Note: the PDK is modified. The flow below ran on IHP SG13G2 with a modified .lib file, in which the cells' delays, pin capacitances and power were randomly rescaled. The results are therefore not those of the original IHP SG13G2. The other PDK files (.lef, .gds, wire RC) are unchanged.

### config.mk
export PLATFORM = ihp-sg13g2
export DESIGN_NAME = counter_ctrl
export DESIGN_NICKNAME = d
export VERILOG_FILES = /design/src/rtl/counter_ctrl.sv
export SDC_FILE = /design/constraint.sdc
export NUM_CORES = 1
export LEC_CHECK = 0
export BUFFER_PORTS_ARGS = -buffer_cell sg13g2_buf_4
export CORE_ASPECT_RATIO = 0.9
export CORE_MARGIN = 20
export CORE_UTILIZATION = 58
export DETAILED_ROUTE_END_ITERATION = 7
export LIB_FILES = /design/modified/sg13g2_stdcell_typ_1p20V_25C.lib
export PLACE_DENSITY_LB_ADDON = 0.3
export SYNTH_ARGS = -nofsm -noshare
export SYNTH_HDL_FRONTEND = slang
export SYNTH_SLANG_ARGS = --single-unit
### constraint.sdc
create_clock -name clk -period 1.4 [get_ports clk]
set_input_delay 0.21 -clock clk [delete_from_list [all_inputs] [get_ports clk]]
set_output_delay 0.21 -clock clk [all_outputs]
set_load 0.01 [all_outputs]
### src/rtl/counter_ctrl.sv
// -----------------------------------------------------------------------------
// counter_ctrl
//
// WIDTH-bit up/down counter with a two-state run controller.
// In STOP the count advances only on a step pulse. In RUN it advances on each
// prescaler tick, and a tick occurs once every DIV clock cycles.
// clr and load override the advance paths. All outputs are registered, and every
// input pulse affects the outputs one clock later.
//
// Parameters
//   WIDTH    counter width in bits
//   DIV      prescaler period in clk cycles (2 .. 2**26)
//
// Ports
//   clk       in   1      single clock, rising edge
//   rst       in   1      synchronous, active-high reset (highest priority)
//   step      in   1      advance the count by one while in STOP
//   run_tgl   in   1      toggle STOP <-> RUN
//   dir       in   1      1 = count up, 0 = count down
//   load      in   1      copy load_val into count
//   load_val  in   WIDTH  value applied by load
//   clr       in   1      zero the count and force STOP
//   count     out  WIDTH  counter value
//   running   out  1      1 while in RUN
//   tick      out  1      one-cycle pulse on each prescaler expiry in RUN
//   wrap      out  1      one-cycle pulse together with a wrapped count value
// -----------------------------------------------------------------------------
module counter_ctrl #(
   parameter int WIDTH = 18,
   parameter int DIV   = 50000000
) (
   input  logic             clk,
   input  logic             rst,
   input  logic             step,
   input  logic             run_tgl,
   input  logic             dir,
   input  logic             load,
   input  logic [WIDTH-1:0] load_val,
   input  logic             clr,
   output logic [WIDTH-1:0] count,
   output logic             running,
   output logic             tick,
   output logic             wrap
);

   // Prescaler counts 0 .. DIV-1, so clog2(DIV) bits are always enough.
   localparam int            PW         = $clog2(DIV);
   localparam logic [PW-1:0] PRESC_LAST = PW'(DIV - 1);

   typedef enum logic {
      ST_STOP = 1'b0,
      ST_RUN  = 1'b1
   } state_t;

   state_t           state_q, state_d;
   logic [PW-1:0]    presc_q, presc_d;
   logic [WIDTH-1:0] count_q, count_d;
   logic             running_q, running_d;
   logic             tick_q, tick_d;
   logic             wrap_q, wrap_d;

   logic             expire_s;
   logic             advance_s;

   // Next count value for one advance in the given direction (modulo 2**WIDTH).
   function automatic logic [WIDTH-1:0] f_next_count(input logic [WIDTH-1:0] c,
                                                     input logic             up);
      logic [WIDTH-1:0] r;
      if (up) begin
         r = c + WIDTH'(1);
      end else begin
         r = c - WIDTH'(1);
      end
      return r;
   endfunction

   // True when advancing from c in the given direction crosses the modulo boundary.
   function automatic logic f_wraps(input logic [WIDTH-1:0] c,
                                    input logic             up);
      logic r;
      if (up) begin
         r = &c;
      end else begin
         r = ~|c;
      end
      return r;
   endfunction

   // FSM state register.
   always_ff @(posedge clk) begin
      if (rst) begin
         state_q <= ST_STOP;
      end else begin
         state_q <= state_d;
      end
   end

   // FSM next-state logic. clr forces STOP and masks run_tgl. load does not affect the state.
   always_comb begin
      state_d = state_q;
      case (state_q)
         ST_STOP: begin
            if (run_tgl) begin
               state_d = ST_RUN;
            end else begin
               state_d = ST_STOP;
            end
         end
         ST_RUN: begin
            if (run_tgl) begin
               state_d = ST_STOP;
            end else begin
               state_d = ST_RUN;
            end
         end
         default: begin
            state_d = ST_STOP;
         end
      endcase
      if (clr) begin
         state_d = ST_STOP;
      end else begin
         state_d = state_d;
      end
   end

   // FSM output logic. running is registered from the next state, so it changes one cycle after run_tgl.
   always_comb begin
      running_d = 1'b0;
      case (state_d)
         ST_RUN:  running_d = 1'b1;
         ST_STOP: running_d = 1'b0;
         default: running_d = 1'b0;
      endcase
   end

   // The prescaler expires when it holds its last value while in RUN.
   // The count advances on the registered tick, one cycle after the tick becomes visible. In STOP it advances on step.
   assign expire_s  = (state_q == ST_RUN) && (presc_q == PRESC_LAST);
   assign advance_s = (state_q == ST_RUN) ? tick_q : step;

   // Datapath next-state logic. Priority order: clr, then load, then advance.
   always_comb begin
      count_d = count_q;
      presc_d = presc_q;
      tick_d  = 1'b0;
      wrap_d  = 1'b0;
      if (clr) begin
         count_d = {WIDTH{1'b0}};
         presc_d = {PW{1'b0}};
         tick_d  = 1'b0;
         wrap_d  = 1'b0;
      end else begin
         tick_d = expire_s;
         if (load) begin
            count_d = load_val;
            wrap_d  = 1'b0;
         end else if (advance_s) begin
            count_d = f_next_count(count_q, dir);
            wrap_d  = f_wraps(count_q, dir);
         end else begin
            count_d = count_q;
            wrap_d  = 1'b0;
         end
         // The prescaler stays at zero through the STOP->RUN cycle, so the first tick comes DIV cycles after running rises.
         if (load || expire_s || (state_q == ST_STOP) || (state_d == ST_STOP)) begin
            presc_d = {PW{1'b0}};
         end else begin
            presc_d = presc_q + PW'(1);
         end
      end
   end

   // Datapath and output registers.
   always_ff @(posedge clk) begin
      if (rst) begin
         count_q   <= {WIDTH{1'b0}};
         presc_q   <= {PW{1'b0}};
         running_q <= 1'b0;
         tick_q    <= 1'b0;
         wrap_q    <= 1'b0;
      end else begin
         count_q   <= count_d;
         presc_q   <= presc_d;
         running_q <= running_d;
         tick_q    <= tick_d;
         wrap_q    <= wrap_d;
      end
   end

   assign count   = count_q;
   assign running = running_q;
   assign tick    = tick_q;
   assign wrap    = wrap_q;

endmodule

### ihp-sg13g2_excerpts/config.mk
# Some lines of ihp-sg13g2/config.mk
# A value set with ?= is a default, which the design's own settings replace.
export DONT_USE_CELLS += \
sg13g2_lgcp_1 \
sg13g2_sighold \
sg13g2_slgcp_1 \
sg13g2_dfrbp_2
export IO_PLACER_V ?= Metal2
export IO_PLACER_H ?= Metal3
export MIN_ROUTING_LAYER    ?= Metal2
export MAX_ROUTING_LAYER    ?= Metal5
### ihp-sg13g2_excerpts/tech.lef
# Some lines of ihp-sg13g2/lef/sg13g2_tech.lef
LAYER Metal1
  TYPE ROUTING ;
  DIRECTION HORIZONTAL ;
  PITCH 0.42 ;
  WIDTH 0.16 ;
END Metal1
LAYER Metal2
  TYPE ROUTING ;
  DIRECTION VERTICAL ;
  PITCH 0.48 ;
  WIDTH 0.20 ;
END Metal2
LAYER Metal3
  TYPE ROUTING ;
  DIRECTION HORIZONTAL ;
  PITCH 0.42 ;
  WIDTH 0.20 ;
END Metal3
LAYER Metal4
  TYPE ROUTING ;
  DIRECTION VERTICAL ;
  PITCH 0.48 ;
  WIDTH 0.20 ;
END Metal4
LAYER Metal5
  TYPE ROUTING ;
  DIRECTION HORIZONTAL ;
  PITCH 0.42 ;
  WIDTH 0.20 ;
END Metal5
# Some lines of ihp-sg13g2/lef/sg13g2_stdcell.lef
SITE CoreSite
  CLASS CORE ;
  SIZE 0.48 BY 3.78 ;
END CoreSite
### ihp-sg13g2_excerpts/setRC.tcl
# Some lines of ihp-sg13g2/setRC.tcl
# Resistance in kohm and capacitance in pF, per um of wire. Final timing uses extracted values instead.
set_layer_rc -layer Metal2 -resistance 2.53519E-03 -capacitance 1.69121E-04
set_layer_rc -layer Metal3 -resistance 1.54329E-03 -capacitance 1.82832E-04
set_layer_rc -layer Metal4 -resistance 6.31424E-04 -capacitance 1.66454E-04
set_layer_rc -layer Metal5 -resistance 6.84051E-04 -capacitance 8.57431E-05
set_wire_rc -signal -resistance 2.07259E-03 -capacitance 1.73072E-04
set_wire_rc -clock -resistance 2.48603E-03 -capacitance 1.44812E-04
### ihp-sg13g2_excerpts/modified/cells.lib
/* modified .lib (not the original values) */
/* An excerpt, not the whole library; the values are the modified ones that the flow read. It holds,
   for a selection of cell families, the type with the most total area after synthesis of run 1. It
   also covers part of the worst setup path after synthesis of run 1. Some of that path's arcs have
   their delay table, with only the index points near the path's slews and loads. Of an arc's
   conditions, only those that set its delay on the path are kept. Further tables are examples, with
   their first few index points only. Everything else is left out. */
/* /design/modified/sg13g2_stdcell_typ_1p20V_25C.lib (modified) */
library (sg13g2_stdcell_typ_1p20V_25C) {
  delay_model : table_lookup;
  capacitive_load_unit (1,pf);
  leakage_power_unit : "1pW";
  time_unit : "1ns";
  voltage_unit : "1V";
  input_threshold_pct_fall : 50;
  input_threshold_pct_rise : 50;
  nom_voltage : 1.2;
  output_threshold_pct_fall : 50;
  output_threshold_pct_rise : 50;
  slew_lower_threshold_pct_fall : 20;
  slew_lower_threshold_pct_rise : 20;
  slew_upper_threshold_pct_fall : 80;
  slew_upper_threshold_pct_rise : 80;
  power_lut_template (POWER_7x7ds1) {
    variable_1 : input_transition_time;
    variable_2 : total_output_net_capacitance;
  }
  lu_table_template (TIMING_DELAY_7x7ds1) {
    variable_1 : input_net_transition;
    variable_2 : total_output_net_capacitance;
  }
  power_lut_template (passive_POWER_7x1ds1) {
    variable_1 : input_transition_time;
  }
  cell (sg13g2_a21oi_1) {
    area : 9.072;
    cell_leakage_power : 44.646;
    pin (Y) {
      direction : "output";
      function : "!((A1*A2)+B1)";
    }
    pin (A1) {
      direction : "input";
      capacitance : 0.00316462;
      rise_capacitance : 0.00313522;
      fall_capacitance : 0.00319402;
    }
    pin (A2) {
      direction : "input";
      capacitance : 0.00320196;
      rise_capacitance : 0.00325061;
      fall_capacitance : 0.00315332;
    }
    pin (B1) {
      direction : "input";
      capacitance : 0.0030222;
      rise_capacitance : 0.00309624;
      fall_capacitance : 0.00294818;
    }
  }
  cell (sg13g2_a22oi_1) {
    area : 10.8486;
    pin (Y) {
      direction : "output";
      function : "!((A1*A2)+(B1*B2))";
      timing () {
        related_pin : "A2";
        timing_sense : negative_unate;
        timing_type : combinational;
        when : "(A1 * B1)";
        cell_fall (TIMING_DELAY_7x7ds1) {
          index_1 ("0.0186, 0.0966");
          index_2 ("0.001, 0.0234");
          values ( \
            "0.029997, 0.0888782", \
            "0.0487141, 0.112024" \
          );
        }
      }
    }
    pin (A1) {
      direction : "input";
      capacitance : 0.00325879;
      rise_capacitance : 0.0032346;
      fall_capacitance : 0.00328298;
    }
    pin (A2) {
      direction : "input";
      capacitance : 0.00325047;
      rise_capacitance : 0.00330441;
      fall_capacitance : 0.00319655;
    }
    pin (B1) {
      direction : "input";
      capacitance : 0.00318976;
      rise_capacitance : 0.0033338;
      fall_capacitance : 0.00304573;
    }
    pin (B2) {
      direction : "input";
      capacitance : 0.00316616;
      rise_capacitance : 0.00323273;
      fall_capacitance : 0.0030996;
    }
  }
  cell (sg13g2_and3_1) {
    area : 12.7008;
    cell_leakage_power : 112.93;
    pin (X) {
      direction : "output";
      function : "(A*B*C)";
      timing () {
        related_pin : "C";
        timing_sense : positive_unate;
        timing_type : combinational;
        cell_fall (TIMING_DELAY_7x7ds1) {
          index_1 ("0.0186, 0.0966, 0.174");
          index_2 ("0.001, 0.0234, 0.039");
          values ( \
            "0.0580648, 0.107359, 0.13706", \
            "0.0903823, 0.14028, 0.170097", \
            "0.112284, 0.163336, 0.193222" \
          );
        }
      }
    }
    pin (A) {
      direction : "input";
      capacitance : 0.00286536;
      rise_capacitance : 0.00285732;
      fall_capacitance : 0.0028734;
    }
    pin (B) {
      direction : "input";
      capacitance : 0.00284128;
      rise_capacitance : 0.00288888;
      fall_capacitance : 0.00279369;
    }
    pin (C) {
      direction : "input";
      capacitance : 0.0028504;
      rise_capacitance : 0.00291157;
      fall_capacitance : 0.00278924;
    }
  }
  cell (sg13g2_buf_1) {
    area : 7.2576;
    cell_leakage_power : 76.1187;
    pin (X) {
      direction : "output";
      function : "A";
      timing () {
        related_pin : "A";
        timing_sense : positive_unate;
        timing_type : combinational;
        cell_fall (TIMING_DELAY_7x7ds1) {
          index_1 ("0.0186, 0.0966");
          index_2 ("0.001, 0.0234, 0.039, 0.0648");
          values ( \
            "0.0500634, 0.102496, 0.135635, 0.19016", \
            "0.0812072, 0.135029, 0.168231, 0.222799" \
          );
        }
      }
    }
    pin (A) {
      direction : "input";
      capacitance : 0.00262553;
      rise_capacitance : 0.00265957;
      fall_capacitance : 0.0025915;
    }
  }
  cell (sg13g2_dfrbpq_1) {
    area : 48.9888;
    cell_leakage_power : 219.522;
    pin (Q) {
      direction : "output";
      function : "IQ";
      timing () {
        related_pin : "CLK";
        timing_sense : non_unate;
        timing_type : rising_edge;
        cell_rise (TIMING_DELAY_7x7ds1) {
          index_1 ("0.0186, 0.0966");
          index_2 ("0.001, 0.0234, 0.039");
          values ( \
            "0.114108, 0.161736, 0.193357", \
            "0.141535, 0.189582, 0.221288" \
          );
        }
      }
    }
    pin (CLK) {
      direction : "input";
      capacitance : 0.00243732;
      rise_capacitance : 0.00261303;
      fall_capacitance : 0.00223232;
      internal_power () {
        rise_power (passive_POWER_7x1ds1) {
          index_1 ("0.0186, 0.0966, 0.174");
          values ( \
            "0.0141399, 0.0136454, 0.0136792" \
          );
        }
      }
    }
    pin (D) {
      direction : "input";
      capacitance : 0.00124927;
      rise_capacitance : 0.00124039;
      fall_capacitance : 0.00125815;
    }
    pin (RESET_B) {
      direction : "input";
      capacitance : 0.00447626;
      rise_capacitance : 0.004485;
      fall_capacitance : 0.00446897;
    }
    ff (IQ,IQN) {
      clear : "RESET_B'";
      clocked_on : "CLK";
      next_state : "D";
    }
  }
  cell (sg13g2_inv_1) {
    area : 5.4432;
    cell_leakage_power : 35.2818;
    pin (Y) {
      direction : "output";
      function : "!(A)";
      timing () {
        related_pin : "A";
        timing_sense : negative_unate;
        timing_type : combinational;
        cell_rise (TIMING_DELAY_7x7ds1) {
          index_1 ("0.0186, 0.0966");
          index_2 ("0.001, 0.0234");
          values ( \
            "0.0135727, 0.056032", \
            "0.02629, 0.0840701" \
          );
        }
      }
    }
    pin (A) {
      direction : "input";
      capacitance : 0.00306817;
      rise_capacitance : 0.00312354;
      fall_capacitance : 0.00301281;
    }
  }
  cell (sg13g2_mux2_1) {
    area : 18.144;
    cell_leakage_power : 83.7553;
    pin (X) {
      direction : "output";
      function : "(!S*A0)+(S*A1)";
      timing () {
        related_pin : "S";
        timing_sense : negative_unate;
        timing_type : combinational;
        when : "(A0 * !A1)";
        cell_fall (TIMING_DELAY_7x7ds1) {
          index_1 ("0.0966, 0.174, 0.3294");
          index_2 ("0.001, 0.0234");
          values ( \
            "0.149633, 0.207057", \
            "0.168141, 0.225463", \
            "0.19469, 0.252094" \
          );
        }
      }
    }
    pin (A0) {
      direction : "input";
      capacitance : 0.00286397;
      rise_capacitance : 0.0029077;
      fall_capacitance : 0.00282022;
    }
    pin (A1) {
      direction : "input";
      capacitance : 0.00297115;
      rise_capacitance : 0.00301471;
      fall_capacitance : 0.00292759;
    }
    pin (S) {
      direction : "input";
      capacitance : 0.00520182;
      rise_capacitance : 0.00524949;
      fall_capacitance : 0.00515415;
    }
  }
  cell (sg13g2_nand3_1) {
    area : 9.072;
    cell_leakage_power : 47.0798;
    pin (Y) {
      direction : "output";
      function : "!(A*B*C)";
      timing () {
        related_pin : "A";
        timing_sense : negative_unate;
        timing_type : combinational;
        cell_rise (TIMING_DELAY_7x7ds1) {
          index_1 ("0.0186, 0.0966, 0.174");
          index_2 ("0.001, 0.0234");
          values ( \
            "0.019214, 0.0670404", \
            "0.0369707, 0.099276", \
            "0.0457819, 0.124892" \
          );
        }
      }
      internal_power () {
        related_pin : "C";
        rise_power (POWER_7x7ds1) {
          index_1 ("0.0186, 0.0966, 0.174");
          index_2 ("0.001, 0.0234, 0.039");
          values ( \
            "0.00190926, 0.00191894, 0.00188678", \
            "0.00173691, 0.00183232, 0.00182762", \
            "0.00178553, 0.00178653, 0.00181234" \
          );
        }
      }
    }
    pin (A) {
      direction : "input";
      capacitance : 0.00334053;
      rise_capacitance : 0.00338226;
      fall_capacitance : 0.00329881;
    }
    pin (B) {
      direction : "input";
      capacitance : 0.00349101;
      rise_capacitance : 0.0036133;
      fall_capacitance : 0.00336872;
    }
    pin (C) {
      direction : "input";
      capacitance : 0.00345584;
      rise_capacitance : 0.00359629;
      fall_capacitance : 0.00331538;
    }
  }
  cell (sg13g2_nor2_1) {
    area : 7.2576;
    cell_leakage_power : 44.7787;
    pin (Y) {
      direction : "output";
      function : "!(A+B)";
      internal_power () {
        related_pin : "B";
        rise_power (POWER_7x7ds1) {
          index_1 ("0.0186, 0.0966, 0.174");
          index_2 ("0.001, 0.0234, 0.039");
          values ( \
            "0.0027482, 0.00326222, 0.00326531", \
            "0.00264557, 0.00295059, 0.00299429", \
            "0.00283515, 0.00292338, 0.0029468" \
          );
        }
      }
    }
    pin (A) {
      direction : "input";
      capacitance : 0.0040441;
      rise_capacitance : 0.0040062;
      fall_capacitance : 0.00408201;
    }
    pin (B) {
      direction : "input";
      capacitance : 0.00388235;
      rise_capacitance : 0.00398038;
      fall_capacitance : 0.0037843;
    }
  }
  cell (sg13g2_nor3_1) {
    area : 9.072;
    pin (Y) {
      direction : "output";
      function : "!(A+B+C)";
      timing () {
        related_pin : "A";
        timing_sense : negative_unate;
        timing_type : combinational;
        cell_rise (TIMING_DELAY_7x7ds1) {
          index_1 ("0.0186, 0.0966");
          index_2 ("0.001, 0.0234");
          values ( \
            "0.0583426, 0.209458", \
            "0.0777784, 0.230268" \
          );
        }
      }
    }
    pin (A) {
      direction : "input";
      capacitance : 0.0040046;
      rise_capacitance : 0.00395027;
      fall_capacitance : 0.00405892;
    }
    pin (B) {
      direction : "input";
      capacitance : 0.00401961;
      rise_capacitance : 0.00400682;
      fall_capacitance : 0.0040324;
    }
    pin (C) {
      direction : "input";
      capacitance : 0.00385535;
      rise_capacitance : 0.00395832;
      fall_capacitance : 0.00375238;
    }
  }
  cell (sg13g2_nor4_1) {
    area : 10.8864;
    pin (Y) {
      direction : "output";
      function : "!(A+B+C+D)";
      timing () {
        related_pin : "C";
        timing_sense : negative_unate;
        timing_type : combinational;
        cell_rise (TIMING_DELAY_7x7ds1) {
          index_1 ("0.0186, 0.0966, 0.174");
          index_2 ("0.001, 0.0234");
          values ( \
            "0.0741999, 0.277056", \
            "0.0923902, 0.296694", \
            "0.105296, 0.3153" \
          );
        }
      }
    }
    pin (A) {
      direction : "input";
      capacitance : 0.00397238;
      rise_capacitance : 0.00392669;
      fall_capacitance : 0.00401805;
    }
    pin (B) {
      direction : "input";
      capacitance : 0.00399399;
      rise_capacitance : 0.00398185;
      fall_capacitance : 0.00400612;
    }
    pin (C) {
      direction : "input";
      capacitance : 0.0039532;
      rise_capacitance : 0.00397161;
      fall_capacitance : 0.00393478;
    }
    pin (D) {
      direction : "input";
      capacitance : 0.00376734;
      rise_capacitance : 0.00388953;
      fall_capacitance : 0.00364517;
    }
  }
  cell (sg13g2_o21ai_1) {
    area : 9.072;
    cell_leakage_power : 51.9224;
    pin (Y) {
      direction : "output";
      function : "!((A1+A2)*B1)";
      timing () {
        related_pin : "A1";
        timing_sense : negative_unate;
        timing_type : combinational;
        cell_rise (TIMING_DELAY_7x7ds1) {
          index_1 ("0.0186, 0.0966");
          index_2 ("0.001, 0.0234, 0.039");
          values ( \
            "0.0487943, 0.163248, 0.241618", \
            "0.0696043, 0.186903, 0.265481" \
          );
        }
      }
    }
    pin (A1) {
      direction : "input";
      capacitance : 0.00377614;
      rise_capacitance : 0.00387988;
      fall_capacitance : 0.00367239;
    }
    pin (A2) {
      direction : "input";
      capacitance : 0.00374147;
      rise_capacitance : 0.00395084;
      fall_capacitance : 0.0035321;
    }
    pin (B1) {
      direction : "input";
      capacitance : 0.00359479;
      rise_capacitance : 0.00369557;
      fall_capacitance : 0.003494;
    }
  }
  cell (sg13g2_or2_1) {
    area : 9.072;
    cell_leakage_power : 47.1069;
    pin (X) {
      direction : "output";
      function : "(A+B)";
      timing () {
        related_pin : "A";
        timing_sense : positive_unate;
        timing_type : combinational;
        cell_rise (TIMING_DELAY_7x7ds1) {
          index_1 ("0.0186, 0.0966, 0.174");
          index_2 ("0.001, 0.0234");
          values ( \
            "0.0512937, 0.11133", \
            "0.0851127, 0.145625", \
            "0.106922, 0.168226" \
          );
        }
      }
    }
    pin (A) {
      direction : "input";
      capacitance : 0.00269094;
      rise_capacitance : 0.00268064;
      fall_capacitance : 0.00270123;
    }
    pin (B) {
      direction : "input";
      capacitance : 0.00250386;
      rise_capacitance : 0.00256037;
      fall_capacitance : 0.00244734;
    }
  }
  cell (sg13g2_tiehi) {
    area : 7.2576;
    cell_leakage_power : 22.6458;
    pin (L_HI) {
      direction : "output";
      function : "1";
    }
  }
  cell (sg13g2_xnor2_1) {
    area : 14.5152;
    cell_leakage_power : 72.0638;
    pin (Y) {
      direction : "output";
      function : "!(A^B)";
      timing () {
        related_pin : "A";
        timing_sense : non_unate;
        timing_type : combinational;
        cell_rise (TIMING_DELAY_7x7ds1) {
          index_1 ("0.0186, 0.0966, 0.174");
          index_2 ("0.001, 0.0234, 0.039");
          values ( \
            "0.0364454, 0.124898, 0.185152", \
            "0.0548983, 0.146451, 0.206949", \
            "0.0663616, 0.165066, 0.226087" \
          );
        }
      }
    }
    pin (A) {
      direction : "input";
      capacitance : 0.00624019;
      rise_capacitance : 0.00627703;
      fall_capacitance : 0.00620335;
    }
    pin (B) {
      direction : "input";
      capacitance : 0.00564802;
      rise_capacitance : 0.00567167;
      fall_capacitance : 0.00562438;
    }
  }
}
The following results are with the modified .lib, not the original.
## After elaboration in Yosys (flattened, before gate mapping)

Cells that the tools add are included.

| storage, ports and cells | value |
|---|---|
| bits in registers | 48 |
| latch bits | 0 |
| bits in writable memories | 0 |
| bits in read-only memories | 0 |
| bits of input ports | 25 |
| output and inout bits | 21 |
| word-level logic and storage cells | 34 |
| memories kept | 0 |

| cells by class | value |
|---|---|
| add/subtract/negate cells | 3 |
| $mul | 0 |
| divide/modulo/power cells | 0 |
| magnitude comparators | 0 |
| eq/ne operators | 1 |
| shift operators | 0 |
| multiplexer cells | 10 |
| bitwise operators | 3 |
| reduce and logical (&&, ||, !) cells | 11 |

Operator list:

| kind | number |
|---|---|
| 18-bit 2-to-1 mux | 3 |
| 26-bit by 1-bit adder with 26-bit output, second input constant | 1 |
| 26-bit equality test, second input constant | 1 |
| 18-bit by 1-bit adder with 18-bit output, second input constant | 1 |
| 18-bit AND reduction | 1 |
| 18-bit OR reduction | 1 |
| 18-bit by 1-bit subtractor with 18-bit output, second input constant | 1 |
| 1-bit 2-to-1 mux | 5 |
| 1-bit case mux with 2 select lines | 2 |
| 4-bit OR reduction | 1 |
| 1-bit logical OR | 3 |
| 1-bit inverter | 3 |
| 3-bit OR reduction | 1 |
| 2-bit nonzero test | 1 |
| 2-bit OR reduction | 1 |
| 1-bit logical AND | 1 |
| 1-bit logical NOT | 1 |

## Logic depth before layout (Yosys ltp)

Gate-level depths: netlist of run 1.

| logic depth | value |
|---|---|
| word-level depth | 6 |
| mapped depth | 9 |
| gate-level depth less buffers | 6 |

## Least setup slack after synthesis of run 1

No wires, ideal clock.

| timing | value |
|---|---|
| path type | input-to-reg |
| start point | in dir |
| end point | reg count_q[14] (netlist: count[14]) |
| library setup time | 90 ps |
| data arrival time | 1003 ps |
| data required time | 1310 ps |
| path slack | 306 ps |
| stages | 8 |
| cells stage by stage | buf_1 -> buf_1 -> nor3_1 -> a22oi_1 -> nor4_1 -> mux2_1 -> and3_1 -> nor3_1 |

| between the ends | value |
|---|---|
| longest elaborated chain between the ends | 3 |

Ends and longest elaborated chain:

| element | RTL line | RTL |
|---|---|---|
| from (decl) | 36 | `input logic dir,` |
| 18-bit 2-to-1 mux | 69 | `if (up) begin` |
| 18-bit 2-to-1 mux | 158 | `end else if (advance_s) begin` |
| 18-bit 2-to-1 mux | 155 | `if (load) begin` |
| to (signal assigned) | 177 | `count_q <= {WIDTH{1'b0}};` |
| to (signal assigned) | 183 | `count_q <= count_d;` |
| to (decl) | 57 | `logic [WIDTH-1:0] count_q, count_d;` |

Every way passes these cells. The select of a mux whose other input is x is not followed.
A chain may end at the register's enable or synchronous reset.

## Worst setup path after layout of run 1

| timing | value |
|---|---|
| start point | reg presc_q[18] |
| end point | reg presc_q[12] |

| between the ends | value |
|---|---|
| longest elaborated chain between the ends | 6 |

Ends and longest elaborated chain:

| element | RTL line | RTL |
|---|---|---|
| from (decl) | 56 | `logic [PW-1:0] presc_q, presc_d;` |
| from (signal assigned) | 178 | `presc_q <= {PW{1'b0}};` |
| from (signal assigned) | 184 | `presc_q <= presc_d;` |
| 26-bit equality test | 139 | `assign expire_s = (state_q == ST_RUN) && (presc_q == PRESC_LAST);` |
| 1-bit logical AND | 139 |  |
| 1-bit logical OR (3 in a row) | 166 | `if (load \|\| expire_s \|\| (state_q == ST_STOP) \|\| (state_d == ST_STOP)) begin` |
| 3-bit OR reduction (no source line) | -- |  |

Every way passes these cells.

## Use of the excerpt's cells after synthesis of run 1

Instances and area:

| cell | number | area of all instances (um^2) |
|---|---|---|
| dfrbpq_1 | 47 | 2302.5 |
| nor2_1 | 51 | 370.1 |
| nand3_1 | 31 | 281.2 |
| xnor2_1 | 19 | 275.8 |
| nor3_1 | 22 | 199.6 |
| a21oi_1 | 21 | 190.5 |
| mux2_1 | 8 | 145.2 |
| o21ai_1 | 16 | 145.2 |
| buf_1 | 13 | 94.3 |
| and3_1 | 7 | 88.9 |
| or2_1 | 9 | 81.6 |
| inv_1 | 10 | 54.4 |
| nor4_1 | 5 | 54.4 |
| a22oi_1 | 5 | 54.2 |
| tiehi | 1 | 7.3 |
| types not in the excerpt (18) | 101 | 1232.0 |
| all cells | 366 | 5577.3 |

## Worst setup path after synthesis of run 1, arc by arc

No wires, ideal clock.

| start of the path | value |
|---|---|
| path type | input-to-reg |
| arrival at the input port | 0.2100 ns |

Arc by arc:

| cell | pins | transitions | input slew (ns) | output load (pF) | arc delay (ns) | arrival at the output (ns) |
|---|---|---|---|---|---|---|
| buf_1 | A -> X | fall -> fall | 0.0000 | 0.0242 | 0.0964 | 0.3064 |
| buf_1 | A -> X | fall -> fall | 0.0780 | 0.0332 | 0.1482 | 0.4546 |
| nor3_1 | C -> Y | fall -> rise | 0.1039 | 0.0033 | 0.0781 | 0.5327 |
| a22oi_1 | A2 -> Y | rise -> fall | 0.0712 | 0.0039 | 0.0507 | 0.5834 |
| nor4_1 | C -> Y | fall -> rise | 0.0352 | 0.0052 | 0.1166 | 0.7000 |
| mux2_1 | S -> X | rise -> fall | 0.1151 | 0.0065 | 0.1682 | 0.8683 |
| and3_1 | C -> X | fall -> fall | 0.0403 | 0.0041 | 0.0738 | 0.9421 |
| nor3_1 | A -> Y | fall -> rise | 0.0226 | 0.0012 | 0.0610 | 1.0031 |

| at the end point | value |
|---|---|
| data arrival time | 1.0031 ns |
| data required time | 1.3095 ns |
| path slack | 0.3065 ns |

The following results are with the modified .lib, not the original.
==> out/qor.txt, run 1 <==
Final TNS setup - 0 ns
CTS tree - done
row count - 23
crit-path cells - or4_1 -> nor3_1 -> nand4_1 -> nor4_2 -> or2_1 -> buf_1 -> nor2_1
post-synth design cell area - 5577 µm²
Cells after Synth - 366
gpl congestion - 0.5092
post-CTS sizing - 0
average cell area after synthesis - 15.24 µm²
Placed Area - 6525 µm²
global-route wire length before repair - 17.27 mm
Die Width - 143.4 µm
Fin. Hold Viols - 0
largest net degree at the start of global routing - 9
GRT overflow - 0
Iter 0 DRT Violations - 346
HP Class - input pin to flip-flop
Slew @ Worst Pin - 0.2827 ns
final setup fails - 0
core area - 8972 µm²
Routed Wire Length - 10.58 mm
nets - 502
r2r worst-path depth - 7
initial cell density of the core - 62.16%
well tap count - 0
ANT cells - 0
die footprint - 19070 µm²
Syn-to-layout area delta - 19.45%
Critical Path Max Stage Delay - 0.21 ns
Worst Setup Start Kind - flip-flop
postcts setup bufs - 0
CTS Buffer Depth - 2
H-tree levels - 3
#FFs+latches synth - 47
initial antenna violation count - 0
FMAX - 800.3 MHz
CP Data Required Time - 1.53 ns
endpoint kind of the worst setup timing path - flip-flop
drt via density - 5.845
crit path max fanout - 8
pins over their fanout limit - 0
clk_skew - 0.008258 ns
Critical Path AT - 1.38 ns
CTS Sinks - 47
I/O Pins - 46
Ys Warns - 1
remaining routing DRC violations - 0
slew margin rel. - 88.72%
Die H - 133.0 µm
Slowest-stage cell, CP - buf_1
cts hold-fix bufs - 0
share of layout cells above drive strength 1 - 12.82%
post-route cell area - 6662 µm²
MaxCap Viol Count - 0
fin. max-slew vios - 0
WS Path Type - flip-flop to flip-flop
register area share after synthesis - 41.28%
clock buffer count from CTS - 9
Pre-antenna DRT Iters - 4
final core occ - 74.26%
Placed Instances - 466
post-detail-place hpwl - 8.370 mm
clk root buf - buf_4
latest clock arrival within the worst-skew pair - 0.22 ns
Reg clk slew, reported paths - 0.05 ns
Layout Cells excl Fill - 476
power per cell area - 480.3 nW/µm²
Synth cell types - 33
Hold Crit Depth - 3
Port Buffers - 45
status - finished clean
Leak - 0.08079 µW
GRT Util Overall - 7.799%
total design power - 3200 µW
vias in the first global route - 2809
WL/cell - 22.22 µm
fin crit share - 89.26%
RSZ-0062 raised after global routing - no
Max IR drop VDD - 5.696 mV
vias - 2782
fin crit period - 1.250 ns
Final ANT Viol Nets - 0
[worst paths after layout]
check	startpoint	to	slack, ns
worst max register to register	presc_q[18]$_SDFF_PP0_	presc_q[12]$_SDFF_PP0_	0.15
worst max-delay path	presc_q[18]$_SDFF_PP0_	presc_q[12]$_SDFF_PP0_	0.15
worst min-delay path	load_val[11]	count[11]$_SDFFE_PP0P_	0.12
worst min register to register	presc_q[0]$_SDFF_PP0_	presc_q[0]$_SDFF_PP0_	0.23
[area by class of cell]
| class | instances | area (µm²) |
|---|---|---|
| Fill cell | 402 | 2310 |
| Multi-Input combinational cell | 288 | 2963 |
| Clock buffer | 10 | 137.9 |
| Timing Repair Buffer | 74 | 863.7 |
| Sequential cell | 47 | 2302 |
| Tie cell | 47 | 341.1 |
| Inverter | 10 | 54.43 |
[synth_stat cells]
cell / instances / area share [%]
nand3_1: 31 / 5.0
and3_1: 7 / 1.6
and2_1: 7 / 1.1
mux2_1: 8 / 2.6
nor2b_1: 4 / 0.65
tiehi: 1 / 0.13
or3_1: 2 / 0.46
nand3b_1: 4 / 0.91
nor4_2: 4 / 1.6
inv_1: 10 / 0.98
and4_1: 6 / 1.6
nor4_1: 5 / 0.98
a221oi_1: 1 / 0.26
nand2b_1: 3 / 0.49
a21oi_1: 21 / 3.4
buf_1: 13 / 1.7
nor2_1: 51 / 6.6
buf_16: 2 / 1.6
nor3_1: 22 / 3.6
a22oi_1: 5 / 0.97
dfrbpq_1: 47 / 41
buf_8: 1 / 0.42
xor2_1: 18 / 4.7
nor2_2: 2 / 0.39
buf_2: 3 / 0.49
buf_4: 1 / 0.26
and4_2: 1 / 0.29
or4_1: 3 / 0.78
nand4_1: 16 / 3.1
nand2_1: 23 / 3.0
xnor2_1: 19 / 4.9
o21ai_1: 16 / 2.6
or2_1: 9 / 1.5
[report_power, final]
group | switching [µW] | internal, µW
sequential | 30.0 | 2360
combinational | 174 | 135
clock | 281 | 220
[stage by stage]
stage | setup WS (ns) | hold slack, ns
after floorplan | 0.3065 | 0.2048
after global placement | 0.2181 | 0.2185
after detailed placement | 0.1731 | 0.2268
after CTS | 0.1579 | 0.1151
after global routing | 0.08100 | 0.09853
final | 0.1504 | 0.1237
[per-layer routing]
layer	GRT usage, %	wire, µm	vias to the layer above
Metal3	13.03	4898	84
Metal2	18.73	5229	1208
Metal1	-	-	1490
Metal5	0	0	-
Metal4	0	448	0
[layout by cell type, fill, tap and decap left out, drive strengths merged, types with 5 or more instances in the layout]
master  Yosys  layout
nand3      31      31
nor3       22      22
and2        7       7
a22oi       5       5
xor2       18      18
nor2       53      53
o21ai      16      16
and4        7       7
nand4      16      16
tiehi       1      47
and3        7       7
nand2      23      23
buf        20      84
xnor2      19      19
inv        10      10
a21oi      21      21
or2         9       9
dfrbpq     47      47
mux2        8       8
nor4        9       9
[kinds of logic after synthesis]
group                  synth area share (%)
other                                0.1301
XOR/XNOR                              9.629
AO/OA/AOI/OAI                         7.251
flip-flops                            41.28
AND/OR/NAND/NOR                       33.64
multiplexers                          2.603
buffers and inverters                 5.465
[state kept, by name, indices dropped and copies added, names as in the netlist]
| register | cells |
|---|---|
| count | 18 |
| presc_q | 26 |
| state_q | 1 |
| tick | 1 |
| wrap | 1 |
[worst max-delay path: cells and delay by family (launching register included)]
kind                   cells  cell delay [ns]
and+or+nand+nor            6             0.79
buffers and inverters      1             0.21
DFF                        1             0.16
Note: power is estimated with default switching activity, not from simulation.
==> run 2, diff against run 1 <==
- CAP_MARGIN: default -> 15
- CORE_UTILIZATION: 58 -> 55
- SKIP_CTS_REPAIR_TIMING: default -> 1
The following results are with the modified .lib, not the original.
==> run 2 against run 1 <==
Compared with the run above: flip-flop and latch count unchanged; maximum frequency grew 2.7%; non-clock buffer count fell by 2; die area up 3.9%; highest routed layer unchanged.
==> out/qor.txt, run 2 (synthesis results as in run 1) <==
largest net degree at the start of global routing - 9 (unchanged)
H-tree levels - 3 (unchanged)
vias - 2781 (-0.036%)
share of layout cells above drive strength 1 - 13.08% (+0.27 points)
remaining routing DRC violations - 0 (unchanged)
Leak - 0.09287 µW (+15%)
final setup margin - 0.1837 ns (+0.03328 ns)
power per cell area - 481.8 nW/µm² (+0.31%)
Reg clk slew, reported paths - 0.04 ns (about the same)
gpl congestion - 0.5127 (+0.69%)
CTS Sinks - 47 (unchanged)
clock buffer count from CTS - 9 (unchanged)
WL Metal2 - 5.329 mm (+1.9%)
crit path max fanout - 5 (-3)
slew margin rel. - 88.66% (about the same)
Final TNS setup - 0 ns (unchanged)
GRT Util Overall - 7.587% (-0.21 points)
well tap count - 0 (unchanged)
fin. max-slew vios - 0 (unchanged)
Fin. Hold Viols - 0 (unchanged)
status - finished clean
Pre-antenna DRT Iters - 4 (unchanged)
global-route wire length before repair - 17.22 mm (-0.29%)
post-detail-place hpwl - 8.588 mm (+2.6%)
HP Class - input pin to flip-flop
commonest non-fill, non-tap cell in the layout - buf_4
ANT cells - 0 (unchanged)
CTS tree - done
core area - 9580 µm² (+6.8%)
Die H - 135.5 µm (+1.9%)
Slew @ Worst Pin - 0.2844 ns (+0.001669 ns)
Max IR drop VDD - 5.413 mV (-5.0%)
I/O Pins - 46 (unchanged)
initial antenna violation count - 0 (unchanged)
vias in the first global route - 2848 (+1.4%)
initial cell density of the core - 58.22% (-3.9 points)
Die Width - 146.2 µm (+1.9%)
max reg flops - 26 (unchanged)
CP Data Required Time - 1.54 ns (about the same)
crit-path cells - and4_2 -> nand4_1 -> buf_1 -> nor4_2 -> nand3_1 -> xor2_1 -> nor2_2
RSZ-0062 raised after global routing - no
WS Path Type - flip-flop to flip-flop
commonest cells after routing, fill and taps aside - buf_4 (54), nor2_1 (51), dfrbpq_1 (47), tiehi (47), nand3_1 (31)
nets - 500 (-0.40%)
Critical Path Max Stage Delay - 0.23 ns (+0.02 ns)
Port Buffers - 45 (unchanged)
WL Metal4 - 409 µm (-8.7%)
clk_skew - 0.008478 ns (+0.0002198 ns)
Worst Setup Start Kind - flip-flop
pins over their fanout limit - 0 (unchanged)
MaxCap Viol Count - 0 (unchanged)
Slowest-stage cell, CP - nor4_2
drt via density - 5.867 (+0.39%)
WL/cell - 22.42 µm (+0.92%)
GRT overflow - 0 (unchanged)
Fill cells - 495 (+23%)
Final ANT Viol Nets - 0 (unchanged)
Critical Path AT - 1.35 ns (-0.03 ns)
routed length on Metal3 - 4.890 mm (-0.16%)
fin crit period - 1.216 ns (-0.03328 ns)
fin crit share - 86.88% (-2.4 points)
row count - 24 (+4.3%)
die footprint - 19810 µm² (+3.9%)
final core occ - 69.41% (-4.8 points)
Syn-to-layout area delta - 19.23%
Routed Wire Length - 10.63 mm (+0.49%)
clk root buf - buf_4
endpoint kind of the worst setup timing path - flip-flop
FMAX - 822.2 MHz (+2.7%)
Iter 0 DRT Violations - 214 (-38%)
final setup fails - 0 (unchanged)
latest clock arrival within the worst-skew pair - 0.23 ns (about the same)
CTS Buffer Depth - 2 (unchanged)
pre-CTS setup slack - 0.2152 ns (+0.04208 ns)
Biggest register - presc_q
run 2: cell count changes in the layout (fill, tap and decap cells not counted), sizes merged:
| cell | before | now |
|---|---|---|
| buf | 84 | 82 |
run 2: final timing paths:
path                                             from                endpoint  slack [ns]  cells after the start
worst max-delay path            presc_q[0]$_SDFF_PP0_  presc_q[21]$_SDFF_PP0_        0.18                      7
worst min-delay path                      load_val[0]   count[0]$_SDFFE_PP0P_        0.12                      3
worst max register to register  presc_q[0]$_SDFF_PP0_  presc_q[21]$_SDFF_PP0_        0.18                      7
worst min register to register  presc_q[0]$_SDFF_PP0_   presc_q[0]$_SDFF_PP0_        0.23                      1
run 2: report_power, final:
part	switching, µW	internal [µW]
Sequential	30.8	2360
Clock	284	220
Combinational	173	135
run 2: area by class of cell:
class                           instances  area (µm²)  area share, %
Multi-Input combinational cell        288        2963          44.56
Sequential cell                        47        2302          34.62
Timing Repair Buffer                   72       851.0          12.80
Tie cell                               47       341.1          5.130
Clock buffer                           10       137.9          2.074
Inverter                               10       54.43         0.8186
run 2: per-layer routing:
metal / GRT usage (%) / part of all wire [%] / vias up
Metal3: 12.18 / 46 / 65
Metal5: 0 / 0 / -
Metal2: 18.91 / 50 / 1231
Metal1: - / - / 1485
Metal4: 0.2168 / 3.8 / 0
run 2: critical path: cells and delay by family, from the launching register on:
kind	cells	cell delay, ns
flops	1	0.17
simple gates	5	0.71
buf+inv	1	0.16
xor+xnor	1	0.09
run 2: through the flow:
stage	total power, µW	cell area [µm²]	hold WS (ns)	cells
2_1_floorplan	2605	5911	0.2048	412
3_3_place_gp	2716	6512	0.2155	464
3_5_place_dp	2723	6512	0.2248	464
4_1_cts	3214	6650	0.1052	474
5_1_grt	3291	6650	0.09792	474
6_report	3204	6650	0.1174	474
==> run 3, diff against run 2 <==
- CORE_MARGIN: 20 -> default
The following results are with the modified .lib, not the original.
==> run 3 against run 2 <==
Compared with the run above: cell area barely moved; sequential power barely moved; clock power barely moved; clock-buffer cell count did not move; setup slack improved by 0.037 ns; routed wire length fell by 1.3%; global-route usage rose by 0.44 points; combinational power barely moved; flip-flop and latch count did not move; critical path type unchanged.
==> out/qor.txt, run 3 (synthesis results as in run 1) <==
Die H - 130.5 µm (-3.7%)
GRT overflow - 0 (unchanged)
H-tree levels - 3 (unchanged)
MaxCap Viol Count - 0 (unchanged)
nets - 499 (-0.20%)
gpl congestion - 0.5245 (+2.3%)
WS Path Type - flip-flop to flip-flop
CTS Buffer Depth - 2 (unchanged)
WHS - 0.1184 ns (+0.001012 ns)
slew margin rel. - 88.38% (-0.28 points)
Slew @ Worst Pin - 0.2915 ns (+0.007065 ns)
largest net degree at the start of global routing - 9 (unchanged)
row count - 24 (unchanged)
Max IR drop VDD - 8.031 mV (+48%)
CTS Sinks - 47 (unchanged)
fin crit share - 84.20% (-2.7 points)
Biggest register - presc_q
Fin. Hold Viols - 0 (unchanged)
Max Used Layer - Metal4
HP Class - input pin to flip-flop
Pre-antenna DRT Iters - 4 (unchanged)
crit path max fanout - 8 (+3)
well tap count - 0 (unchanged)
fin. max-slew vios - 0 (unchanged)
global-route wire length before repair - 17.01 mm (-1.2%)
initial cell density of the core - 58.22% (unchanged)
commonest cells after routing, fill and taps aside - buf_4 (54), nor2_1 (51), dfrbpq_1 (47), tiehi (47), nand3_1 (31)
I/O Pins - 46 (unchanged)
WL Metal2 - 5.283 mm (-0.86%)
final setup fails - 0 (unchanged)
Final TNS setup - 0 ns (unchanged)
routed length on Metal3 - 4.846 mm (-0.90%)
power per cell area - 481.5 nW/µm² (about the same)
vias in the first global route - 2778 (-2.5%)
FMAX - 848.3 MHz (+3.2%)
Reg clk slew, reported paths - 0.04 ns (about the same)
endpoint kind of the worst setup timing path - flip-flop
WL/cell - 22.18 µm (-1.1%)
CTS tree - done
max reg flops - 26 (unchanged)
initial antenna violation count - 0 (unchanged)
clk root buf - buf_4
commonest non-fill, non-tap cell in the layout - buf_4
GRT Util Overall - 8.031% (+0.44 points)
ANT cells - 0 (unchanged)
share of layout cells above drive strength 1 - 13.32% (+0.24 points)
drt via density - 5.810 (-0.98%)
Critical Path AT - 1.31 ns (-0.04 ns)
Routed Wire Length - 10.49 mm (-1.3%)
Worst Setup Start Kind - flip-flop
Leak - 0.09302 µW (+0.16%)
Syn-to-layout area delta - 19.13% (about the same)
Port Buffers - 45 (unchanged)
vias - 2748 (-1.2%)
pins over their fanout limit - 0 (unchanged)
fin crit period - 1.179 ns (-0.03748 ns)
Die Width - 141.2 µm (-3.4%)
post-detail-place hpwl - 8.352 mm (-2.7%)
clock buffer count from CTS - 9 (unchanged)
RSZ-0062 raised after global routing - no
latest clock arrival within the worst-skew pair - 0.22 ns (about the same)
remaining routing DRC violations - 0 (unchanged)
core area - 9580 µm² (unchanged)
Iter 0 DRT Violations - 334 (+56%)
Final ANT Viol Nets - 0 (unchanged)
WL Metal4 - 359 µm (-12%)
status - finished clean
clk_skew - 0.008566 ns (+0.00008751 ns)
die footprint - 18430 µm² (-7.0%)
Fill cells - 494 (-0.20%)
CP Data Required Time - 1.53 ns (about the same)
==> run 3: changes by cell type in the layout (fill, tap and decap cells not counted), sizes merged <==
cell and delta:
buf -1
==> run 3: per-stage QoR <==
step                      cells  util, %  area (µm²)  total power (µW)  setup slack, ns
after floorplan             412        -        5911              2605           0.3065
after global placement      463    67.92        6506              2715           0.2573
after detailed placement    463    67.92        6506              2723           0.2313
after CTS                   473    69.36        6644              3212           0.2210
after global routing        473    69.36        6644              3299           0.1293
final                       473    69.36        6644              3199           0.2212
==> run 3: power breakdown <==
part	internal, µW	total, µW	switching (µW)
registers	2360	2390	31.9
logic	136	307	171
clock network	220	501	281
==> run 3: layout make-up <==
type | count | area, µm² | area share (%)
Timing Repair Buffer | 71 | 845.5 | 12.73
Inverter | 10 | 54.43 | 0.8192
Clock buffer | 10 | 137.9 | 2.075
Tie cell | 47 | 341.1 | 5.134
Sequential cell | 47 | 2302 | 34.65
Multi-Input combinational cell | 288 | 2963 | 44.59
==> run 3: critical path, cell delays in order (launching register included) <==
cell and delay (ns):
dfrbpq_1 0.17, or4_1 0.20, nor3_1 0.07, nand4_1 0.15, nor4_2 0.14, or2_1 0.12
buf_1 0.19, nor2_1 0.06
==> run 3: final timing paths <==
kind / start / end / slack [ns] / cells past startpoint
worst min-delay path: load_val[0] / count[0]$_SDFFE_PP0P_ / 0.12 / 3
worst max register to register: presc_q[18]$_SDFF_PP0_ / presc_q[16]$_SDFF_PP0_ / 0.22 / 7
worst min register to register: presc_q[0]$_SDFF_PP0_ / presc_q[0]$_SDFF_PP0_ / 0.23 / 1
worst max-delay path: presc_q[18]$_SDFF_PP0_ / presc_q[16]$_SDFF_PP0_ / 0.22 / 7
==> run 3: layer usage <==
layer / global-route usage [%] / up-vias
Metal5: 0 / -
Metal4: 0.07386 / 0
Metal3: 13.05 / 65
Metal2: 19.67 / 1199
Metal1: - / 1484
